==> src/rtl/multi_counter.sv <==
// Bank of independent up/down counters with per-channel load, wrap/saturate
// boundary handling and a registered boundary-event pulse.
module multi_counter #(
    parameter int unsigned DATA_WIDTH   = 8,
    parameter int unsigned NUM_CHANNELS = 4,
    parameter int unsigned COUNT_FROM   = 0,
    parameter int unsigned COUNT_TO     = 2 ** (DATA_WIDTH - 1),
    parameter int unsigned STEP         = 1
) (
    input  logic                               clock,
    input  logic                               reset,
    input  logic                               clear,
    input  logic [NUM_CHANNELS-1:0]            load,
    input  logic [NUM_CHANNELS*DATA_WIDTH-1:0] load_value,
    input  logic [NUM_CHANNELS-1:0]            count_enable,
    input  logic [NUM_CHANNELS-1:0]            up_down,
    input  logic [NUM_CHANNELS-1:0]            saturate,
    output logic [NUM_CHANNELS*DATA_WIDTH-1:0] count,
    output logic [NUM_CHANNELS-1:0]            at_limit,
    output logic [NUM_CHANNELS-1:0]            boundary_pulse
);

    localparam longint unsigned MAX_VAL = (64'd1 << DATA_WIDTH) - 64'd1;

    generate
        if (DATA_WIDTH < 1 || DATA_WIDTH > 31 || NUM_CHANNELS < 1 ||
            COUNT_FROM >= COUNT_TO || longint'(COUNT_TO) > longint'(MAX_VAL) ||
            STEP < 1 || STEP > COUNT_TO - COUNT_FROM) begin : g_bad_params
            $error("multi_counter: illegal parameter combination");
        end
    endgenerate

    // Arithmetic is done one bit wider so count+STEP cannot overflow.
    localparam logic [DATA_WIDTH:0]   FROM_E = (DATA_WIDTH + 1)'(COUNT_FROM);
    localparam logic [DATA_WIDTH:0]   TO_E   = (DATA_WIDTH + 1)'(COUNT_TO);
    localparam logic [DATA_WIDTH:0]   STEP_E = (DATA_WIDTH + 1)'(STEP);
    localparam logic [DATA_WIDTH-1:0] FROM_N = DATA_WIDTH'(COUNT_FROM);
    localparam logic [DATA_WIDTH-1:0] TO_N   = DATA_WIDTH'(COUNT_TO);

    genvar gi;
    generate
        for (gi = 0; gi < NUM_CHANNELS; gi++) begin : g_ch
            logic [DATA_WIDTH-1:0] cnt_q;
            logic [DATA_WIDTH-1:0] cnt_d;
            logic                  pulse_q;
            logic                  pulse_d;
            logic [DATA_WIDTH:0]   cur;
            logic [DATA_WIDTH:0]   sum;
            logic [DATA_WIDTH:0]   step_nxt;
            logic                  step_ev;

            always_comb begin
                cur      = {1'b0, cnt_q};
                sum      = cur + STEP_E;
                step_nxt = cur;
                step_ev  = 1'b0;
                if (up_down[gi]) begin
                    if (cur < TO_E) begin
                        step_nxt = (sum > TO_E) ? TO_E : sum;
                    end else begin
                        step_nxt = saturate[gi] ? TO_E : FROM_E;
                        step_ev  = 1'b1;
                    end
                end else begin
                    // Compare the distance to the floor first so the subtraction never underflows.
                    if (cur > FROM_E) begin
                        step_nxt = ((cur - FROM_E) < STEP_E) ? FROM_E : (cur - STEP_E);
                    end else begin
                        step_nxt = saturate[gi] ? FROM_E : TO_E;
                        step_ev  = 1'b1;
                    end
                end
            end

            always_comb begin
                cnt_d   = cnt_q;
                pulse_d = 1'b0;
                if (clear) begin
                    cnt_d = FROM_N;
                end else if (load[gi]) begin
                    cnt_d = load_value[gi*DATA_WIDTH +: DATA_WIDTH];
                end else if (count_enable[gi]) begin
                    cnt_d   = step_nxt[DATA_WIDTH-1:0];
                    pulse_d = step_ev;
                end
            end

            always_ff @(posedge clock or posedge reset) begin
                if (reset) begin
                    cnt_q   <= FROM_N;
                    pulse_q <= 1'b0;
                end else begin
                    cnt_q   <= cnt_d;
                    pulse_q <= pulse_d;
                end
            end

            assign count[gi*DATA_WIDTH +: DATA_WIDTH] = cnt_q;
            assign boundary_pulse[gi] = pulse_q;
            assign at_limit[gi] = up_down[gi] ? (cnt_q == TO_N) : (cnt_q == FROM_N);
        end
    endgenerate

endmodule

==> config.mk <==
export PLATFORM = ihp-sg13g2
export DESIGN_NAME = multi_counter
export DESIGN_NICKNAME = d
export VERILOG_FILES = /design/src/rtl/multi_counter.sv
export SDC_FILE = /design/constraint.sdc
export NUM_CORES = 1
export LEC_CHECK = 0
export ABC_AREA = 1
export BUFFER_PORTS_ARGS = -buffer_cell sg13g2_buf_2
export CAP_MARGIN = 20
export CORE_MARGIN = 20
export CORE_UTILIZATION = 55
export DETAILED_ROUTE_END_ITERATION = 10
export GPL_ROUTABILITY_DRIVEN = 1
export PLACE_DENSITY_LB_ADDON = 0.05
export SYNTH_ARGS = -nofsm -noshare
export SYNTH_HDL_FRONTEND = slang
export SYNTH_SLANG_ARGS = --single-unit
==> constraint.sdc <==
create_clock -name clock -period 3.2 [get_ports clock]
set_input_delay 0.32 -clock clock [delete_from_list [all_inputs] [get_ports clock]]
set_output_delay 0.32 -clock clock [all_outputs]
set_load 0.005 [all_outputs]
==> ihp-sg13g2_excerpts/config.mk <==
# Excerpt of ihp-sg13g2/config.mk
# A value set with ?= is a default, which the design's own settings replace.
export DONT_USE_CELLS += \
sg13g2_lgcp_1 \
sg13g2_sighold \
sg13g2_slgcp_1 \
sg13g2_dfrbp_2
export IO_PLACER_V ?= Metal2
export IO_PLACER_H ?= Metal3
export MIN_ROUTING_LAYER    ?= Metal2
export MAX_ROUTING_LAYER    ?= Metal5
==> ihp-sg13g2_excerpts/tech.lef <==
# Excerpt of ihp-sg13g2/lef/sg13g2_tech.lef
LAYER Metal1
  TYPE ROUTING ;
  DIRECTION HORIZONTAL ;
  PITCH 0.42 ;
  WIDTH 0.16 ;
END Metal1
LAYER Metal2
  TYPE ROUTING ;
  DIRECTION VERTICAL ;
  PITCH 0.48 ;
  WIDTH 0.20 ;
END Metal2
LAYER Metal3
  TYPE ROUTING ;
  DIRECTION HORIZONTAL ;
  PITCH 0.42 ;
  WIDTH 0.20 ;
END Metal3
LAYER Metal4
  TYPE ROUTING ;
  DIRECTION VERTICAL ;
  PITCH 0.48 ;
  WIDTH 0.20 ;
END Metal4
LAYER Metal5
  TYPE ROUTING ;
  DIRECTION HORIZONTAL ;
  PITCH 0.42 ;
  WIDTH 0.20 ;
END Metal5
# Excerpt of ihp-sg13g2/lef/sg13g2_stdcell.lef
SITE CoreSite
  CLASS CORE ;
  SIZE 0.48 BY 3.78 ;
END CoreSite
==> ihp-sg13g2_excerpts/setRC.tcl <==
# Excerpt of ihp-sg13g2/setRC.tcl
# Resistance in kohm and capacitance in pF, per um of wire. Final timing uses extracted values instead.
set_layer_rc -layer Metal2 -resistance 2.53519E-03 -capacitance 1.69121E-04
set_layer_rc -layer Metal3 -resistance 1.54329E-03 -capacitance 1.82832E-04
set_layer_rc -layer Metal4 -resistance 6.31424E-04 -capacitance 1.66454E-04
set_layer_rc -layer Metal5 -resistance 6.84051E-04 -capacitance 8.57431E-05
set_wire_rc -signal -resistance 2.07259E-03 -capacitance 1.73072E-04
set_wire_rc -clock -resistance 2.48603E-03 -capacitance 1.44812E-04
==> ihp-sg13g2_excerpts/cells.lib <==
/* An excerpt, not the whole library; the values are those that the flow read. Cells: for some kinds
   of gate, the type with the most total area after synthesis of run 1. Some cells of the worst
   setup path after synthesis of run 1 are included. Some of that path's arcs have their delay
   table, with only the index points near the path's slews and loads. Everything else is left out.
   */
/* ihp-sg13g2/lib/sg13g2_stdcell_typ_1p20V_25C.lib */
library (sg13g2_stdcell_typ_1p20V_25C) {
  delay_model : table_lookup;
  capacitive_load_unit (1,pf);
  leakage_power_unit : "1pW";
  time_unit : "1ns";
  voltage_unit : "1V";
  input_threshold_pct_fall : 50;
  input_threshold_pct_rise : 50;
  nom_temperature : 25;
  nom_voltage : 1.2;
  output_threshold_pct_fall : 50;
  output_threshold_pct_rise : 50;
  slew_lower_threshold_pct_fall : 20;
  slew_lower_threshold_pct_rise : 20;
  slew_upper_threshold_pct_fall : 80;
  slew_upper_threshold_pct_rise : 80;
  operating_conditions (sg13g2_stdcell_typ_1p20V_25C) {
    process : 1;
    temperature : 25;
    voltage : 1.2;
  }
  lu_table_template (TIMING_DELAY_7x7ds1) {
    variable_1 : input_net_transition;
    variable_2 : total_output_net_capacitance;
  }
  cell (sg13g2_a21oi_1) {
    area : 9.072;
    cell_leakage_power : 114.477;
    pin (Y) {
      direction : "output";
      function : "!((A1*A2)+B1)";
      max_capacitance : 0.3;
    }
    pin (A1) {
      direction : "input";
      capacitance : 0.00301392;
    }
    pin (A2) {
      direction : "input";
      capacitance : 0.00304949;
    }
    pin (B1) {
      direction : "input";
      capacitance : 0.00287829;
    }
  }
  cell (sg13g2_dfrbpq_1) {
    area : 48.9888;
    cell_leakage_power : 510.516;
    pin (Q) {
      direction : "output";
      function : "IQ";
      max_capacitance : 0.3;
      timing () {
        related_pin : "CLK";
        timing_sense : non_unate;
        timing_type : rising_edge;
        cell_fall (TIMING_DELAY_7x7ds1) {
          index_1 ("0.0186, 0.0966");
          index_2 ("0.0234, 0.039");
          values ( \
            "0.209118, 0.243731", \
            "0.246853, 0.281603" \
          );
        }
      }
    }
    pin (CLK) {
      direction : "input";
      capacitance : 0.00276968;
    }
    pin (D) {
      direction : "input";
      capacitance : 0.00141962;
    }
    pin (RESET_B) {
      direction : "input";
      capacitance : 0.00508666;
    }
    ff (IQ,IQN) {
      clear : "RESET_B'";
      clocked_on : "CLK";
      next_state : "D";
    }
  }
  cell (sg13g2_nand2_1) {
    area : 7.2576;
    cell_leakage_power : 81.2456;
    pin (Y) {
      direction : "output";
      function : "!(A*B)";
      max_capacitance : 0.3;
    }
    pin (A) {
      direction : "input";
      capacitance : 0.00288593;
    }
    pin (B) {
      direction : "input";
      capacitance : 0.00297812;
    }
  }
  cell (sg13g2_nand3_1) {
    area : 9.072;
    pin (Y) {
      direction : "output";
      function : "!(A*B*C)";
      max_capacitance : 0.3;
      timing () {
        related_pin : "A";
        timing_sense : negative_unate;
        timing_type : combinational;
        cell_fall (TIMING_DELAY_7x7ds1) {
          index_1 ("0.0186, 0.0966");
          index_2 ("0.001, 0.0234");
          values ( \
            "0.0439296, 0.180243", \
            "0.0694206, 0.217081" \
          );
        }
      }
    }
    pin (A) {
      direction : "input";
      capacitance : 0.00287977;
    }
    pin (B) {
      direction : "input";
      capacitance : 0.00300949;
    }
    pin (C) {
      direction : "input";
      capacitance : 0.00297917;
    }
  }
  cell (sg13g2_nor2_2) {
    area : 10.8864;
    pin (Y) {
      direction : "output";
      function : "!(A+B)";
      max_capacitance : 0.3;
      timing () {
        related_pin : "A";
        timing_sense : negative_unate;
        timing_type : combinational;
        cell_rise (TIMING_DELAY_7x7ds1) {
          index_1 ("0.0186, 0.0966");
          index_2 ("0.001, 0.0234");
          values ( \
            "0.0393946, 0.106203", \
            "0.0627281, 0.136898" \
          );
        }
      }
      timing () {
        related_pin : "B";
        timing_sense : negative_unate;
        timing_type : combinational;
        cell_rise (TIMING_DELAY_7x7ds1) {
          index_1 ("0.0966, 0.174");
          index_2 ("0.001, 0.0234");
          values ( \
            "0.0515849, 0.133242", \
            "0.062146, 0.161613" \
          );
        }
      }
    }
    pin (A) {
      direction : "input";
      capacitance : 0.00580332;
    }
    pin (B) {
      direction : "input";
      capacitance : 0.00560432;
    }
  }
}
After elaboration in Yosys (flattened, before gate mapping)
Cells that the tools add are included.
Widths: inputs -> output; s select.
Storage, ports and cells
  bits in registers: 36
  input bits: 51
  output and inout bits: 40
  word-level logic and storage cells: 112
Cells by class
  $add $sub $neg: 8
  $lt $le $gt $ge: 16
  eq/ne operators: 4
  multiplexer cells: 68
  reduce and logical (&&, ||, !) cells: 8
Operator list (number)
  $mux 8: 40
  $add 8x1->9 const B: 4
  $gt 9x8->1 const B: 4
  $eq 8x8->1 const B: 4
  $gt 8x1->1 const B: 4
  $logic_not 8->1: 4
  $lt 8x1->1 const B: 4
  $lt 8x8->1 const B: 4
  $sub 8x1->8 const B: 4
  $mux 1: 28
  $reduce_bool 3->1: 4

Logic depth before layout (Yosys ltp)
Gate-level depths: netlist of run 1.
  depth in word-level cells: 8
  gate-level depth with buffers: 11
  gate-level depth less buffers: 10

Worst setup path before layout of run 1
Ideal clock, no wire load.
  path type: reg-to-output
  start: register g_ch[3].cnt_q[0]
  end: output at_limit[3]
  data arrival time: 755 ps
  required time: 2880 ps
  setup slack: 2125 ps
  stages on the path, launching flop included: 6
  buffers on the path: 0
  cells stage by stage: dfrbpq_1 nor2_2 nand3_1 nor2_2 nand3_1 nor2b_1
Between the ends
  cells in the longest elaborated chain, start to end: 2
  elaborated cells between the ends (all ways): 3
  classes of those cells: eq/ne: 1; mux: 1; reduce/logical: 1
RTL lines
  start: declaration: line 43  | logic [DATA_WIDTH-1:0] cnt_q;
  start signal: assignment: line 93  | cnt_q <= cnt_d;
  $eq 8x8->1 or $logic_not 8->1 (tied branches): line 100  | assign at_limit[gi] = up_down[gi] ? (cnt_q == TO_N) : (cnt_q == FROM_N);
  $mux 1 *: line 100
  end: declaration: line 19  | output logic [NUM_CHANNELS-1:0] at_limit,
Every way passes the cells marked *; elsewhere a longest branch is shown, timed or not.

Worst setup path in the final report of run 1
  start: register g_ch[0].cnt_q[0]
  end: output at_limit[0]
Between the ends
  cells in the longest elaborated chain, start to end: 2
  elaborated cells between the ends (all ways): 3
  classes of those cells: eq/ne: 1; mux: 1; reduce/logical: 1
RTL lines (line)
  start: declaration: 43
  start signal: assignment: 93
  $eq 8x8->1 or $logic_not 8->1 (tied branches): 100
  $mux 1 *: 100
Marked as above.

Cells and area after synthesis of run 1, for the excerpt's cell types
Instances and area
  dfrbpq_1: number 36, total area 1763.6 um^2
  nand2_1: number 154, total area 1117.7 um^2
  a21oi_1: number 51, total area 462.7 um^2
  nand3_1: number 23, total area 208.7 um^2
  nor2_2: number 11, total area 119.8 um^2
  other types (22): number 247, total area 2195.1 um^2
  all cells: number 522, total area 5867.5 um^2

Cell delays on the worst setup path before layout of run 1
Ideal clock, no wire load.
Start of the path
  path type: reg-to-output
  clock arrival at the launching flip-flop: 0.0000 ns
Arcs
  dfrbpq_1: timing arc CLK to Q, edges rise to fall, input transition 0.0000 ns, load 0.0256 pF, arc delay 0.2049 ns
  nor2_2: timing arc A to Y, edges fall to rise, input transition 0.0851 ns, load 0.0110 pF, arc delay 0.0920 ns
  nand3_1: timing arc A to Y, edges rise to fall, input transition 0.0715 ns, load 0.0105 pF, arc delay 0.1225 ns
  nor2_2: timing arc B to Y, edges fall to rise, input transition 0.1156 ns, load 0.0109 pF, arc delay 0.0923 ns
  nand3_1: timing arc A to Y, edges rise to fall, input transition 0.0780 ns, load 0.0142 pF, arc delay 0.1491 ns
  nor2b_1: timing arc A to Y, edges fall to rise, input transition 0.1443 ns, load 0.0050 pF, arc delay 0.0941 ns
End of the path
  data arrival time: 0.7549 ns
  required time: 2.8800 ns
  setup slack: 2.1251 ns

==> metrics.md, run 1 <==
| Metric | Value |
|---|---|
| Share of cells above drive strength 1 | roughly a quarter |
| Hold Path Depth | 3 |
| CTS Buf Count | 9 |
| Clock network power share | between 10% and 20% |
| Max-fanout violation count | 0 |
| Clk slew on worst S/H paths | approximately 0.040 ns |
| CTS tree | done |
| Seq pwr share | 57.1% |
| Clock root cell | buf_4 |
| Compound-Gate Fraction of Synth Area | 12.8% |
| Die Width | about 140 um |
| Hold WC Path Type | input pin to flop |
| Outcome | finished, final reports clean |
| Sw frac | between 20% and 30% |
| DRC | 0 |
| Clock sinks | 36 |
| Period utilization | 49.4% |
| Final Hold Viols | 0 |
| Synth Flop Type | dfrbpq_1 |
| Netlist cell types | 27 |
| Worst-path fanout max | 6 |
| # fillers | ~570 |
| Multi-input gate area | ~3500 um^2 |
| Place WS | about 1.8 ns |
| R2r startpoint | g_ch[0].cnt_q[0] |
| Detail Route Antenna Nets | 0 |
| Hold_buf cts | 0 |
| Tightest Pin Transition | 0.357 ns |
| First-pass GRT wire length | slightly below 20000 um |
| Tapcells | 0 |
| P_leak | ~0.24 uW |
| Worst reg-to-reg setup slack | about 1.8 ns |
| Gate Count Post-Synth | 522 |
| Yosys warnings | 1 |
| RSZ-0062 raised after global routing | false |
| Setup violators final | 0 |
| Io pins | slightly above 90 |
| Critical path's slowest cell | dfrbpq_1 |
| Port bufs | 90 |
| CP cell instances | nor2_2 > nand3_1 > nor2b_1 > nand3_1 > nor2b_1 > buf_2 |
| Hold Path End | g_ch[3].pulse_q |
| Main combinational cell family by area after synthesis | simple AND/OR/NAND/NOR gates |
| Commonest non-fill, non-tap cells in the layout | nand2_1 (154), buf_2 (90), inv_1 (65), a21oi_1 (51), nor2_1 (41) |
| Post-synthesis xor/xnor area fraction | just under 4% |
| Internal power | a little under 900 uW |
| Global-route usage over all layers | under 10% |
| Nets | roughly 670 |
| Row count | 26 |
| Overall power | ~1200 uW |
| Min-delay src | count_enable[3] |
| Syn Area/Cell | 11.2 um^2 |
| Post-synth design cell area | 5870 um^2 |
| Die Ht | ~140 um |
| Post-synthesis mux area share | 0% |
| CP required | between 2 and 3 ns |
| Antenna violations before repair | 0 |
| Largest net degree at the start of global routing | 9 |
| Max IR drop VDD | between 3000 and 4000 uV |
| Min Tclk post-route | 1.58 ns |
| Area grow syn2layout | 14.7% |
| Sw Pwr | 316 uW |
| Die Footprint | 20500 um^2 |
| 1st-iter DRT viols | about 220 |
| Final TNS setup | 0 ns |
| FMAX | between 600 and 700 MHz |
| Drt wl/cell | about 20 um |
| DR pass1 iterations | 4 |
| Final GP Congestion | between 0.5 and 0.6 |
| Final WL | 12400 um |
| Logic pwr share | approximately a quarter |
| Max-cap viol count | 0 |
| Vias per cell | 5.44 |
| CTS resizes | 0 |
| Setup crit start kind | flop |
| Clk Latency, worst-skew pair | 0.22 ns |
| Syn Nets | roughly 570 |
| R2R depth | 10 |
| Power per cell area | approximately 180 nW/um^2 |
| Clock Skews | slightly above 0.007 ns |
| Simple-gate portion of the synthesized area | a little over two fifths |
| Initial Util | approximately three fifths |
| CP arrival | between 1 and 1.5 ns |
| Slack of the critical path | 1.62 ns |
| Total grt overflow | 0 |
| Post-CTS Setup Bufs | 0 |
| Slew Limit Fails | 0 |
| Hpwl dp | ~10000 um |
| Core ar. | around 10000 um^2 |
| Sequential-to-total area share from yosys stat | a little under a third |
| Routed vias | roughly 3400 |
| H-Tree Depth | 3 |
| Vias in the first global route | approximately 3300 |
| Clock buffer depth | 2 |
| Commonest non-fill, non-tap cell in the layout | nand2_1 |
| Synth Register Bits | 36 |
| Crit path capture type | output pin |
| Worst path max stage delay | ~0.25 ns |
| Start-to-end type of the worst setup path | flop to output pin |
| Headroom to the max-slew limit | between 80% and 90% |
| N_diodes | 0 |
| R2r endpoint | g_ch[0].cnt_q[4] |
| FF+latch area | approximately 1800 um^2 |
## worst max-delay path by stage
stage | slack [ns] | cells past startpoint | from | to
finish | 1.62 | 6 | g_ch[0].cnt_q[0] | at_limit[0]
global route | 1.50 | 6 | g_ch[0].cnt_q[0] | at_limit[0]
CTS | 1.62 | 6 | g_ch[0].cnt_q[0] | at_limit[0]
detailed placement | 1.80 | 9 | clear | g_ch[0].cnt_q[0]
global placement | 1.84 | 5 | reset | g_ch[3].cnt_q[7]
floorplan | 2.05 | 1 | reset | g_ch[0].cnt_q[0]
## metal layers
metal / wire length, um / up-vias / track usage, % / part of all wire, %
Metal1: - / 1865 / - / -
Metal2: 6830 / 1448 / 21.3 / 55
Metal3: 5350 / 60 / 12.9 / 43
Metal4: 243 / 0 / 0 / 2.0
Metal5: 0 / - / 0 / 0
## power by group through the flow
stage	sequential (uW)	clock, uW	combinational (uW)
after floorplan	686	0	224
after detailed placement	698	0	305
after global placement	696	0	301
final	691	214	306
after global routing	695	240	343
after CTS	691	221	306
## registers in the layout, summed over array words and instances (netlist names)
| signal | count |
|---|---|
| g_ch.cnt_q | 32 |
| g_ch.pulse_q | 4 |
## critical path, delay by kind of cell, from the launching register on
family / cells / cell delay, ns
buffers and inverters: 1 / 0.10
and+or+nand+nor: 5 / 0.69
DFF: 1 / 0.25
## Yosys cell counts, types with 3 or more instances
cell,n,share of area (%)
nand2_1,154,19
nor2b_1,12,1.9
inv_1,61,5.7
nand2_2,28,5.2
nand3_1,23,3.6
nor2_2,11,2.0
a21oi_1,51,7.9
buf_8,3,1.2
nor2_1,41,5.1
nand4_1,10,1.9
inv_2,5,0.62
a21oi_2,4,0.99
nor3_1,9,1.4
buf_2,3,0.46
dfrbpq_1,36,30
xnor2_1,16,4.0
buf_1,12,1.5
o21ai_1,13,2.0
nand2b_1,12,1.9
a22oi_1,8,1.5
## layout make-up
cell class | count | area share (%)
clock buffers | 9 | 1.94
clock inverters | 4 | 0.323
inverters | 66 | 5.47
multi-input cells | 400 | 52.3
flip-flops and latches | 36 | 26.2
repair buffers | 105 | 13.7
## logic make-up after synthesis
kind of cell | after synthesis
AND/OR/NAND/NOR | 306
buffers and inverters | 86
AO/OA/AOI/OAI | 78
flip-flops | 36
XOR/XNOR | 16
## stage by stage
step	utilization, %	cells	hold WS, ns	cell area (um^2)
after global placement	65.2	607	0.299	6580
after detailed placement	65.2	607	0.306	6580
after global routing	66.7	620	0.251	6730
after CTS	66.7	620	0.250	6730
final	66.7	620	0.263	6730
after floorplan	-	522	0.290	5870
(Power assumes the default switching activity.)
==> inputs of run 2 (changes only) <==
CORE_UTILIZATION = 51   (was 55)
clock period = 1.4 ns   (was 3.2 ns; I/O delays follow)
==> metrics.md, run 2 (synthesis results as in run 1) <==
| Metric | Value |
|---|---|
| Clock Skews | 0.00520 ns (-0.00202 ns) |
| Io pins | 91 (unchanged) |
| Commonest non-fill, non-tap cell in the layout | nand2_1 |
| Crit path capture type | output pin |
| Final GP Congestion | 0.534 (+5.3%) |
| H-Tree Depth | 3 (unchanged) |
| Tightest Pin Transition | 0.328 ns (-0.0292 ns) |
| Vias in the first global route | 3430 (+4.1%) |
| Slack of the critical path | 0.0954 ns (-1.52 ns) |
| Clock root cell | buf_4 |
| DRC | 0 (unchanged) |
| Min Tclk post-route | between 1 and 1.5 ns |
| Hold_buf cts | 0 (unchanged) |
| Final WL | 13200 um (+6.1%) |
| Largest Register | g_ch.cnt_q |
| DR pass1 iterations | 4 (unchanged) |
| N_diodes | 0 (unchanged) |
| Seq pwr share | 55.5% (-1.6 points) |
| Initial Util | 53.7% (-4.4 points) |
| Metal3 WL post-DR | 5860 um (+9.6%) |
| Setup violators final | 0 (unchanged) |
| Slew Limit Fails | 0 (unchanged) |
| Power per cell area | 413 nW/um^2 (+130%) |
| Hold WC Path Type | input pin to flop |
| Total grt overflow | 0 (unchanged) |
| Detail Route Antenna Nets | 0 (unchanged) |
| Outcome | finished, final reports clean |
| GRT Metal4 Usage | 0% (unchanged) |
| CP required | 1.26 ns (-1.62 ns) |
| Share of cells above drive strength 1 | 24.4% (about the same) |
| Place WS | 0.162 ns (-1.64 ns) |
| Internal power | 2060 uW (+130%) |
| Metal3 usage | 13.2% (+0.32 points) |
| Core ar. | 10900 um^2 (+8.2%) |
| Routed wl Metal4 | 253 um (+4.1%) |
| Die Width | 147 um (+2.8%) |
| WL Metal2 | 7070 um (+3.5%) |
| Clk Latency, worst-skew pair | 0.23 ns (about the same) |
| P_leak | 0.277 uW (+16%) |
| Clock network power share | 18.4% (+0.7 points) |
| Sw frac | 27.1% (+0.98 points) |
| Post-Route Utilization | 62.7% (-3.9 points) |
| Vias per cell | 5.36 (-1.5%) |
| Worst hold margin | 0.0802 ns (-0.182 ns) |
| Largest net degree at the start of global routing | 9 (unchanged) |
| CTS Buf Count | 9 (unchanged) |
| First-pass GRT wire length | 20500 um (+6.2%) |
| Antenna violations before repair | 0 (unchanged) |
| GR Layer Usage Metal2 | 20.6% (-0.67 points) |
| CP arrival | 1.16 ns (-0.10 ns) |
| Max-fanout violation count | 0 (unchanged) |
| Nets | 685 (+2.4%) |
| Sw Pwr | 767 uW (+140%) |
| Drt wl/cell | 20.7 um (+3.4%) |
| Clock buffer depth | 2 (unchanged) |
| Start-to-end type of the worst setup path | flop to output pin |
| Port bufs | 90 (unchanged) |
| Max IR drop VDD | 7020 uV (+110%) |
| Area grow syn2layout | 16.8% |
| Headroom to the max-slew limit | 86.9% (+1.2 points) |
| Die Ht | 147 um (+2.8%) |
| Setup crit start kind | flop |
| Period utilization | 93.2% |
| Routed vias | 3408 (+1.0%) |
| Final Hold Viols | 0 (unchanged) |
| Die Footprint | 21700 um^2 (+5.6%) |
| Max FFs per register | 32 (unchanged) |
| Commonest non-fill, non-tap cells in the layout | nand2_1 (154), buf_2 (92), inv_1 (65), a21oi_1 (51), nor2_1 (41) |
| Max-cap viol count | 0 (unchanged) |
| CTS tree | done |
| FMAX | between 700 and 800 MHz |
| GR peak layer | Metal2 |
| Row count | 27 (+3.8%) |
| Clock sinks | 36 (unchanged) |
| Clk slew on worst S/H paths | 0.04 ns (about the same) |
| Regs by FF count | g_ch.cnt_q: 32 flops, g_ch.pulse_q: 4 flops |
| 1st-iter DRT viols | 194 (-9.8%) |
| Tapcells | 0 (unchanged) |
| Worst-path fanout max | 5 (-1) |
| Global-route usage over all layers | 8.24% (-0.064 points) |
| Hpwl dp | 10600 um (+3.7%) |
| Logic pwr share | 26.1% (+0.8 points) |
run 2: what timing repair did:
item,CTS,global route
setup endpoints to repair,0,3
gates resized for setup,0,3
setup buffers,0,8
run 2: final cells by class:
| type | count | area (um^2) |
|---|---|---|
| clock inverter | 4 | 21.8 |
| fill | 664 | 4070 |
| inverter | 66 | 368 |
| multi-input combinational | 400 | 3520 |
| timing repair buffer | 121 | 1050 |
| sequential | 36 | 1770 |
| clock buffer | 9 | 131 |
run 2: through the flow:
step,power (uW),std cells,TNS (ns),area (um^2)
CTS,2830,628,0,6790
detailed placement,2310,615,0,6640
global route,2980,636,-0.00404,6850
global placement,2300,615,0,6640
floorplan,2080,522,0,5870
finish,2830,636,0,6850
run 2: final timing paths:
check | start | slack, ns | depth (start not counted) | endpoint
worst min-delay path | count_enable[3] | 0.08 | 3 | g_ch[3].pulse_q
worst max register to register | g_ch[3].cnt_q[1] | 0.11 | 11 | g_ch[3].cnt_q[7]
worst min register to register | g_ch[0].cnt_q[3] | 0.31 | 2 | g_ch[0].cnt_q[3]
worst max-delay path | g_ch[2].cnt_q[1] | 0.1 | 7 | at_limit[2]
min in group asynchronous | reset | 0.26 | 2 | g_ch[3].cnt_q[2]
max in group asynchronous | reset | 0.77 | 4 | g_ch[2].pulse_q
run 2: critical path, cell delays in order, from the launching register on:
cell	delay, ns
dfrbpq_1	0.21
nor2_2	0.12
nand3_1	0.14
nor2b_2	0.07
nand3_1	0.12
buf_2	0.13
nor2b_1	0.07
buf_2	0.09
run 2: power by group through the flow:
stage / combinational [uW] / sequential, uW / clock, uW
after global placement: 713 / 1580 / 0
after global routing: 824 / 1580 / 577
after detailed placement: 720 / 1590 / 0
final: 739 / 1570 / 521
after CTS: 724 / 1570 / 538
after floorplan: 512 / 1570 / 0
run 2: per-layer routing:
metal   vias up  part of all wire [%]
Metal4        0                   1.9
Metal2     1460                    54
Metal3       51                    44
Metal5        -                     0
Metal1     1897                     -
==> inputs of run 3 (changes only) <==
CORE_MARGIN = 24   (was 20)
==> metrics.md, run 3 (synthesis results as in run 1) <==
| Metric | Value |
|---|---|
| Outcome | finished, final reports clean |
| Vias per cell | 5.50 (+2.7%) |
| Min Tclk post-route | 1.33 ns (+0.0267 ns) |
| Clock sinks | 36 (unchanged) |
| Final WL | 13800 um (+4.4%) |
| CP cell instances | nor2_2 > nand3_1 > nor2b_1 > nand3_1 > buf_1 > nand2_2 > nand2_2 > nand2_1 > nand2_1 > nand2_1 > nand2_1 |
| Crit path capture type | flop |
| CP required | 1.51 ns (+0.25 ns) |
| Clk Latency, worst-skew pair | 0.23 ns (about the same) |
| Clk slew on worst S/H paths | 0.04 ns (about the same) |
| Commonest non-fill, non-tap cell in the layout | nand2_1 |
| Max IR drop VDD | 6800 uV (-3.1%) |
| Dpl cell area | 6640 um^2 (about the same) |
| Slew Limit Fails | 0 (unchanged) |
| Min-delay src | count_enable[3] |
| Setup crit start kind | flop |
| Total grt overflow | 0 (unchanged) |
| CP arrival | 1.44 ns (+0.28 ns) |
| Worst-path fanout max | 6 (+1) |
| Start-to-end type of the worst setup path | flop to flop |
| Nets | 693 (+1.2%) |
| Sw frac | 26.9% (-0.22 points) |
| Internal power | 2080 uW (+0.68%) |
| Tapcells | 0 (unchanged) |
| Io pins | 91 (unchanged) |
| First-pass GRT wire length | 21600 um (+5.0%) |
| Die Ht | 155 um (+5.4%) |
| Hpwl dp | 10900 um (+2.5%) |
| R2r endpoint | g_ch[0].cnt_q[6] |
| Core ar. | 10900 um^2 (unchanged) |
| R2r startpoint | g_ch[0].cnt_q[0] |
| Clock Skews | 0.00579 ns (+0.000591 ns) |
| Drt wl/cell | 21.4 um (+3.1%) |
| Die Width | 155 um (+5.4%) |
| Max-fanout violation count | 0 (unchanged) |
| Routed vias | 3543 (+4.0%) |
| Clock network power share | 17.8% (-0.6 points) |
| Seq pwr share | 55.4% (about the same) |
| Hold WC Path Type | input pin to flop |
| Area grow syn2layout | 17.9% |
| H-Tree Depth | 3 (unchanged) |
| Clock buffer depth | 2 (unchanged) |
| Row count | 27 (unchanged) |
| R2R depth | 11 (unchanged) |
| Regs by FF count | g_ch.cnt_q: 32 flops, g_ch.pulse_q: 4 flops |
| Final GP Congestion | 0.536 (+0.45%) |
| CP dominant cell by count | nand2_1 |
| Post-Route Utilization | 63.3% (+0.60 points) |
| Setup violators final | 0 (unchanged) |
| Clock root cell | buf_4 |
| 1st-iter DRT viols | 212 (+9.3%) |
| Largest Register | g_ch.cnt_q |
| Headroom to the max-slew limit | 87.5% (+0.56 points) |
| Worst reg-to-reg setup slack | 0.07 ns (-0.04 ns) |
| # fillers | 677 (+2.0%) |
| Logic pwr share | 26.8% (+0.7 points) |
| Port bufs | 90 (unchanged) |
| Commonest non-fill, non-tap cells in the layout | nand2_1 (154), buf_2 (90), inv_1 (65), a21oi_1 (51), nor2_1 (41) |
| Inst Count DP | 614 (-0.16%) |
| Initial Util | 53.7% (unchanged) |
| CTS Buf Count | 9 (unchanged) |
| Worst path max stage delay | 0.23 ns (+0.02 ns) |
| N_diodes | 0 (unchanged) |
| Detail Route Antenna Nets | 0 (unchanged) |
| Critical path's slowest cell | dfrbpq_1 |
| P_leak | 0.270 uW (-2.6%) |
| Post-Layout Inst Area | 6920 um^2 (+0.95%) |
| Vias in the first global route | 3425 (-0.15%) |
| Power per cell area | 411 nW/um^2 (-0.57%) |
| Hold_buf cts | 0 (unchanged) |
| Largest net degree at the start of global routing | 9 (unchanged) |
| Share of cells above drive strength 1 | 24.2% (-0.15 points) |
| Hold Path End | g_ch[3].pulse_q |
| Non-filler cells, final | 644 (+1.3%) |
| Global-route usage over all layers | 7.81% (-0.44 points) |
| Antenna violations before repair | 0 (unchanged) |
| DRC | 0 (unchanged) |
| Sw Pwr | 764 uW (-0.46%) |
| Die Footprint | 24100 um^2 (+11%) |
| Max FFs per register | 32 (unchanged) |
| Max-cap viol count | 0 (unchanged) |
| FMAX | 751 MHz (-2.0%) |
| Hold Path Depth | 3 (unchanged) |
| DR pass1 iterations | 4 (unchanged) |
| Period utilization | 95.1% (+1.9 points) |
| Final Hold Viols | 0 (unchanged) |
| Tightest Pin Transition | 0.313 ns (-0.0141 ns) |
| CTS tree | done |
[run 3: worst max-delay path: cells and delay by family, from the launching register on]
kind | cells | cell delay, ns
DFF | 1 | 0.23
buffers and inverters | 1 | 0.12
and+or+nand+nor | 10 | 0.87
[run 3: timing repair]
item | 4_1_cts | 5_1_grt
endpoints found under the setup margin | 1 | 5
pin swaps | 1 | 9
resized for setup | 0 | 4
setup buffers | 1 | 16
[run 3: stage by stage]
stage               setup TNS (ns)  hold slack, ns  power (uW)  worst slack (ns)
floorplan                        0           0.226        2080             0.327
global placement                 0           0.297        2300             0.221
detailed placement               0           0.295        2310             0.127
CTS                              0          0.0711        2830            0.0255
global route               -0.0456          0.0705        3020           -0.0179
finish                           0          0.0887        2840            0.0686
[run 3: worst max-delay path by stage]
stage / start / endpoint / slack, ns / cells after the start
after floorplan: g_ch[2].cnt_q[0] / g_ch[2].cnt_q[6] / 0.33 / 11
after CTS: g_ch[2].cnt_q[0] / at_limit[2] / 0.03 / 7
after detailed placement: g_ch[0].cnt_q[0] / g_ch[0].cnt_q[6] / 0.13 / 10
after global routing: g_ch[0].cnt_q[0] / g_ch[0].cnt_q[4] / -0.02 / 11
after global placement: g_ch[1].cnt_q[1] / g_ch[1].cnt_q[5] / 0.22 / 9
final: g_ch[0].cnt_q[0] / g_ch[0].cnt_q[6] / 0.07 / 11
[run 3: final cells by class]
cell class	count	area, um^2	area share [%]
multi-input combinational	400	3520	50.9
sequential	36	1770	25.6
timing repair buffer	129	1110	16.0
inverter	66	368	5.32
clock buffer	9	131	1.89
clock inverter	4	21.8	0.315
[run 3: layer usage]
| metal | wire length (um) | up-vias | GRT usage (%) |
|---|---|---|---|
| Metal1 | - | 1911 | - |
| Metal2 | 7270 | 1546 | 20.0 |
| Metal3 | 5990 | 86 | 12.1 |
| Metal4 | 500 | 0 | 0 |
| Metal5 | 0 | - | 0 |
[run 3: power groups by stage]
stage | Clock (uW) | Combinational [uW] | Sequential [uW]
after floorplan | 0 | 512 | 1570
after global placement | 0 | 711 | 1590
after detailed placement | 0 | 722 | 1590
after CTS | 528 | 727 | 1570
after global routing | 571 | 859 | 1590
final | 506 | 761 | 1580
